$ cat config.mk
export PLATFORM = asap7
export DESIGN_NAME = pi_read_shifter
export DESIGN_NICKNAME = d
export VERILOG_FILES = /design/src/rtl/pi_read_shifter.sv
export SDC_FILE = /design/constraint.sdc
export NUM_CORES = 1
export LEC_CHECK = 0
export BUFFER_PORTS_ARGS = -buffer_cell BUFx3_ASAP7_75t_R
export CORE_MARGIN = 3
export CORE_UTILIZATION = 59
export CORNER = TC
export CTS_CLUSTER_DIAMETER = 40
export CTS_CLUSTER_SIZE = 14
export DETAILED_ROUTE_END_ITERATION = 12
export PLACE_DENSITY = 0.84
export SETUP_SLACK_MARGIN = 15.0
export SLEW_MARGIN = 20
export SYNTH_ARGS = -nofsm -noshare
export SYNTH_HDL_FRONTEND = slang
export SYNTH_SLANG_ARGS = --single-unit
$ cat constraint.sdc
# times in ps, capacitances in fF
create_clock -name clk -period 330 [get_ports clk]
set_input_delay 33 -clock clk [delete_from_list [all_inputs] [get_ports clk]]
set_output_delay 33 -clock clk [all_outputs]
set_load 0.5 [all_outputs]
$ cat src/rtl/pi_read_shifter.sv
// pi_read_shifter
// Captures the byte selected by the register-select mux and serialises it to
// the Raspberry Pi. The Pi drives the latch (r_le) and shift clock (r_clk)
// pins. Both pins are asynchronous to clk, so they are synchronised here and
// turned into single-cycle rising-edge pulses before the FSM acts on them.
//
// Timing from a Pi pin edge:
//   - SYNC_STAGES clks through the synchroniser
//   - one more clk for the registered edge pulse
//   - one more clk for the FSM/r_dout update
// The Pi therefore has to hold each r_clk level for at least SYNC_STAGES+2
// clks. SYNC_STAGES is meant to be in the range 2..4.
//
// Bit order: LSB_FIRST=0 shifts bit 7 out first; LSB_FIRST=1 shifts bit 0
// out first.
module pi_read_shifter #(
  parameter int SYNC_STAGES = 2,
  parameter bit LSB_FIRST   = 1'b0
) (
  input  logic       clk,
  input  logic       reset,
  input  logic [7:0] par_in,
  input  logic       r_le,
  input  logic       r_clk,
  output logic       r_dout,
  output logic       busy,
  output logic       done,
  output logic       overrun,
  output logic [3:0] bits_left
);

  typedef enum logic [1:0] {
    IDLE  = 2'd0,
    SHIFT = 2'd1,
    DONE  = 2'd2
  } state_t;

  state_t state;
  state_t state_next;

  logic [SYNC_STAGES-1:0] le_sync;
  logic [SYNC_STAGES-1:0] clk_sync;
  logic                   le_hist;
  logic                   clk_hist;
  logic                   le_rise;
  logic                   clk_rise;

  logic [7:0] sreg;
  logic [7:0] sreg_next;
  logic [7:0] shifted;
  logic [3:0] bits_next;
  logic       dout_next;
  logic       overrun_next;

  // Selects the bit that sits at the output end of a byte.
  function automatic logic out_bit(input logic [7:0] v);
    if (LSB_FIRST) begin
      return v[0];
    end
    return v[7];
  endfunction

  // Pin synchronisers.
  // The edge pulses are registered, which gives the fixed SYNC_STAGES+1
  // pin-to-pulse latency. Only rising edges produce a pulse, so falling edges
  // of both pins are ignored.
  always_ff @(posedge clk) begin
    if (reset) begin
      le_sync  <= '0;
      clk_sync <= '0;
      le_hist  <= 1'b0;
      clk_hist <= 1'b0;
      le_rise  <= 1'b0;
      clk_rise <= 1'b0;
    end else begin
      le_sync  <= {le_sync[SYNC_STAGES-2:0], r_le};
      clk_sync <= {clk_sync[SYNC_STAGES-2:0], r_clk};
      le_hist  <= le_sync[SYNC_STAGES-1];
      clk_hist <= clk_sync[SYNC_STAGES-1];
      le_rise  <= le_sync[SYNC_STAGES-1] & ~le_hist;
      clk_rise <= clk_sync[SYNC_STAGES-1] & ~clk_hist;
    end
  end

  // Shift register contents after one step toward the output end, zero-filled.
  always_comb begin
    if (LSB_FIRST) begin
      shifted = {1'b0, sreg[7:1]};
    end else begin
      shifted = {sreg[6:0], 1'b0};
    end
  end

  // Next-state and datapath decode.
  // A load always takes priority over a simultaneous shift edge, and in that
  // case the shift edge is simply dropped. The r_dout register is given the
  // output bit of the value sreg is about to hold, so the first bit is
  // visible in the cycle right after the load.
  always_comb begin
    state_next   = state;
    sreg_next    = sreg;
    bits_next    = bits_left;
    dout_next    = r_dout;
    overrun_next = overrun;

    unique case (state)
      IDLE, DONE: begin
        state_next = IDLE;
        dout_next  = 1'b0;
        bits_next  = 4'd0;
        if (le_rise) begin
          sreg_next    = par_in;
          bits_next    = 4'd8;
          dout_next    = out_bit(par_in);
          overrun_next = 1'b0;
          state_next   = SHIFT;
        end else if (clk_rise) begin
          overrun_next = 1'b1;
        end
      end

      SHIFT: begin
        if (le_rise) begin
          sreg_next = par_in;
          bits_next = 4'd8;
          dout_next = out_bit(par_in);
        end else if (clk_rise) begin
          sreg_next = shifted;
          bits_next = bits_left - 4'd1;
          if (bits_left == 4'd1) begin
            state_next = DONE;
            dout_next  = 1'b0;
          end else begin
            dout_next = out_bit(shifted);
          end
        end
      end

      default: begin
        state_next = IDLE;
        dout_next  = 1'b0;
        bits_next  = 4'd0;
      end
    endcase
  end

  // State and datapath registers.
  always_ff @(posedge clk) begin
    if (reset) begin
      state     <= IDLE;
      sreg      <= 8'd0;
      bits_left <= 4'd0;
      r_dout    <= 1'b0;
      overrun   <= 1'b0;
    end else begin
      state     <= state_next;
      sreg      <= sreg_next;
      bits_left <= bits_next;
      r_dout    <= dout_next;
      overrun   <= overrun_next;
    end
  end

  // Status decode.
  // DONE lasts exactly one cycle, so decoding done from the state register
  // gives the single-cycle pulse.
  assign busy = (state == SHIFT);
  assign done = (state == DONE);

endmodule
==> out/metrics.csv <==
metric,value,unit
cp_max_fo,10,
nets,143,
grt_usage,2.89,%
fill_cells,113,
holdPathEnd,sreg[4],
initial_utilization,65.6,%
total_power,0.000167,W
syn_nets,121,
final-hold-violation-count,0,
dpl_cell_area,17.1,um2
status,completed,
cap_violations,0,
areaGrowthSynthToFinish,19.0,%
grt_max_degree,15,
synth.distinct_cells,25,
finish.utilization,78.1,%
tritoncts,done,
coreArea,23.1,um2
antenna_left,0,
design.die.area,122,um2
dr_total_vias,1000,
hold_class,input pin to flop,
io_buffers,19,
reg2reg_depth,4,
postCtsSetupBuffers,0,
die_w,11.1,um
hpwl,233,um
place_congestion,0.504,
grt_pass1_wl,458,um
cts-root-buf,BUFx2,
wl_m2,98,um
reg2reg_from,le_rise,
rr_endpoint,r_dout,
fin_setup_tns,0,ps
reg2reg_slack,80,ps
synth_top_area_share,44.4,%
critPathKind,flop to flop,
max_freq,4000,MHz
avgSynthCellArea,0.139,um2
cp-start-kind,flop,
yosysWarnings,1,
worstPathRequired,365,ps
num_rows,17,
ir_drop,5.33,mV
hold_path_startpoint,par_in[4],
io_pins,20,
yosys-top-cells-area,"DFFHQNx1 44%, AND2x2 6.4%, AOI221x1 5.4%",
cts.clk_slew.worst_paths,42,ps
p_leak,17.0,nW
slew_viol_final,0,
synth_seq_area_share,44.4,%
dieHeight,11.1,um
synthCells,109,
antenna_cells,0,
routed_wl,292,um
synthesis.area,15.1,um2
crit_path_end_kind,flop,
synthTopCellsByCount,"23 x DFFHQNx1, 11 x AND2x2, 9 x INVx1, 9 x NAND2x1, 7 x NOR2x1",
slew_headroom,68.7,%
vias_per_cell,6.10,
power_density,9280,nW/um2
dr.pass1.iters,2,
cts_sinks,23,
whs,4.04,ps
clock_path_buffers,2,
m3_length,140,um
setup_viol,0,
synth_ff_type,DFFHQNx1,
grt-ovfl-total,0,
rsz0062_at_grt,no,
synthArstFlopShare,0,%
yosysMostFrequentCell,DFFHQNx1,
drt_first_iter_violations,11,
wl_per_cell,1.78,um
finClkSkew,4.23,ps
htreeDepth,1,
arrival,285,ps
stdcell_area,18.0,um2
cts-buffers-inserted,3,
drive_gt1_share,41.5,%
clock_latency,50,ps
remaining_drc_errors,0,
worstMarginPinSlew,100,ps
hold_depth,3,
ys_seq_elements,23,
grt_pass1_vias,1005,
wl_m4,41,um
synth_top_cell_by_area,DFFHQNx1,
min_period,250,ps
period_share,75.7,%
top_layer_used,M5,
## cell usage in the layout (no fill, tap or decap), drive strengths merged
cell type  instances
AND2              11
AND3               5
AND4               3
AND5               1
AO21               6
AO32               1
AOI21              1
AOI211             2
AOI221             4
BUF               26
DFFHQN            23
INV               12
NAND2              9
NOR2               7
OA21               6
OA211              3
OR2                2
OR3                6
XNOR2              2
## area by class of cell
class | count | area, um2 | area share [%]
Clock buffer | 4 | 0.656 | 3.65
Inverter | 12 | 0.612 | 3.40
Sequential cell | 23 | 6.71 | 37.3
Tap cell | 34 | 0.991 | 5.51
Timing Repair Buffer | 22 | 1.88 | 10.5
Multi-Input combinational cell | 69 | 7.14 | 39.7
## cell families (layout without fill, tap and decap cells)
| kind of cell | count (synthesis) | count (layout) | synth area share, % |
|---|---|---|---|
| AOI/OAI and AO/OA | 23 | 23 | 19.1 |
| xor gates and xnor gates | 2 | 2 | 2.12 |
| buffers and inverters | 17 | 38 | 8.39 |
| DFF | 23 | 23 | 44.4 |
| and+or+nand+nor | 44 | 44 | 26.0 |
## power breakdown
group / internal, W / switching, W / total (W)
Combinational: 0.00000805 / 0.00000614 / 0.0000142
Clock: 0.0000394 / 0.0000266 / 0.0000660
Sequential: 0.0000846 / 0.00000217 / 0.0000867
Total: 0.000132 / 0.0000349 / 0.000167
## how the worst max path moves through the flow
stage          startpoint      to  slack, ps
3_5_place_dp      le_rise  r_dout         87
3_3_place_gp      le_rise  r_dout         90
6_report          le_rise  r_dout         80
4_1_cts           le_rise  r_dout         79
2_1_floorplan     le_rise  r_dout        124
5_1_grt           le_rise  r_dout         72
## metal layers
| layer | GRT usage, % | vias to the layer above |
|---|---|---|
| M4 | 2.83 | 11 |
| M2 | 4.87 | 542 |
| M7 | 0 | - |
| M3 | 5.63 | 38 |
| M5 | 0.917 | 0 |
| M6 | 0 | 0 |
| M1 | - | 409 |
## worst max-delay path, cell delays in order (launching register included)
cell	delay [ps]
DFFHQNx1	100
INVx5	18
OR3x1	60
OR3x1	41
AOI211x1	15
## through the flow
stage / instances / setup WS, ps
after CTS: 164 / 79.4
after detailed placement: 157 / 86.8
after global placement: 157 / 90.3
final: 164 / 80.2
after floorplan: 109 / 124
after global routing: 164 / 71.8
## flip-flops by register name (all words and copies together), names as in the netlist
name and count:
clk_hist 1, clk_sync 2, le_sync 2, r_dout 1, bits_left 4, le_hist 1
overrun 1, state 2, sreg 7, le_rise 1, clk_rise 1
## timing repair
item / CTS / global route
resized for setup: 0 / 0
hold endpoints to repair: 3 / 0
hold buffers: 3 / 0
(Power assumes the default switching activity.)
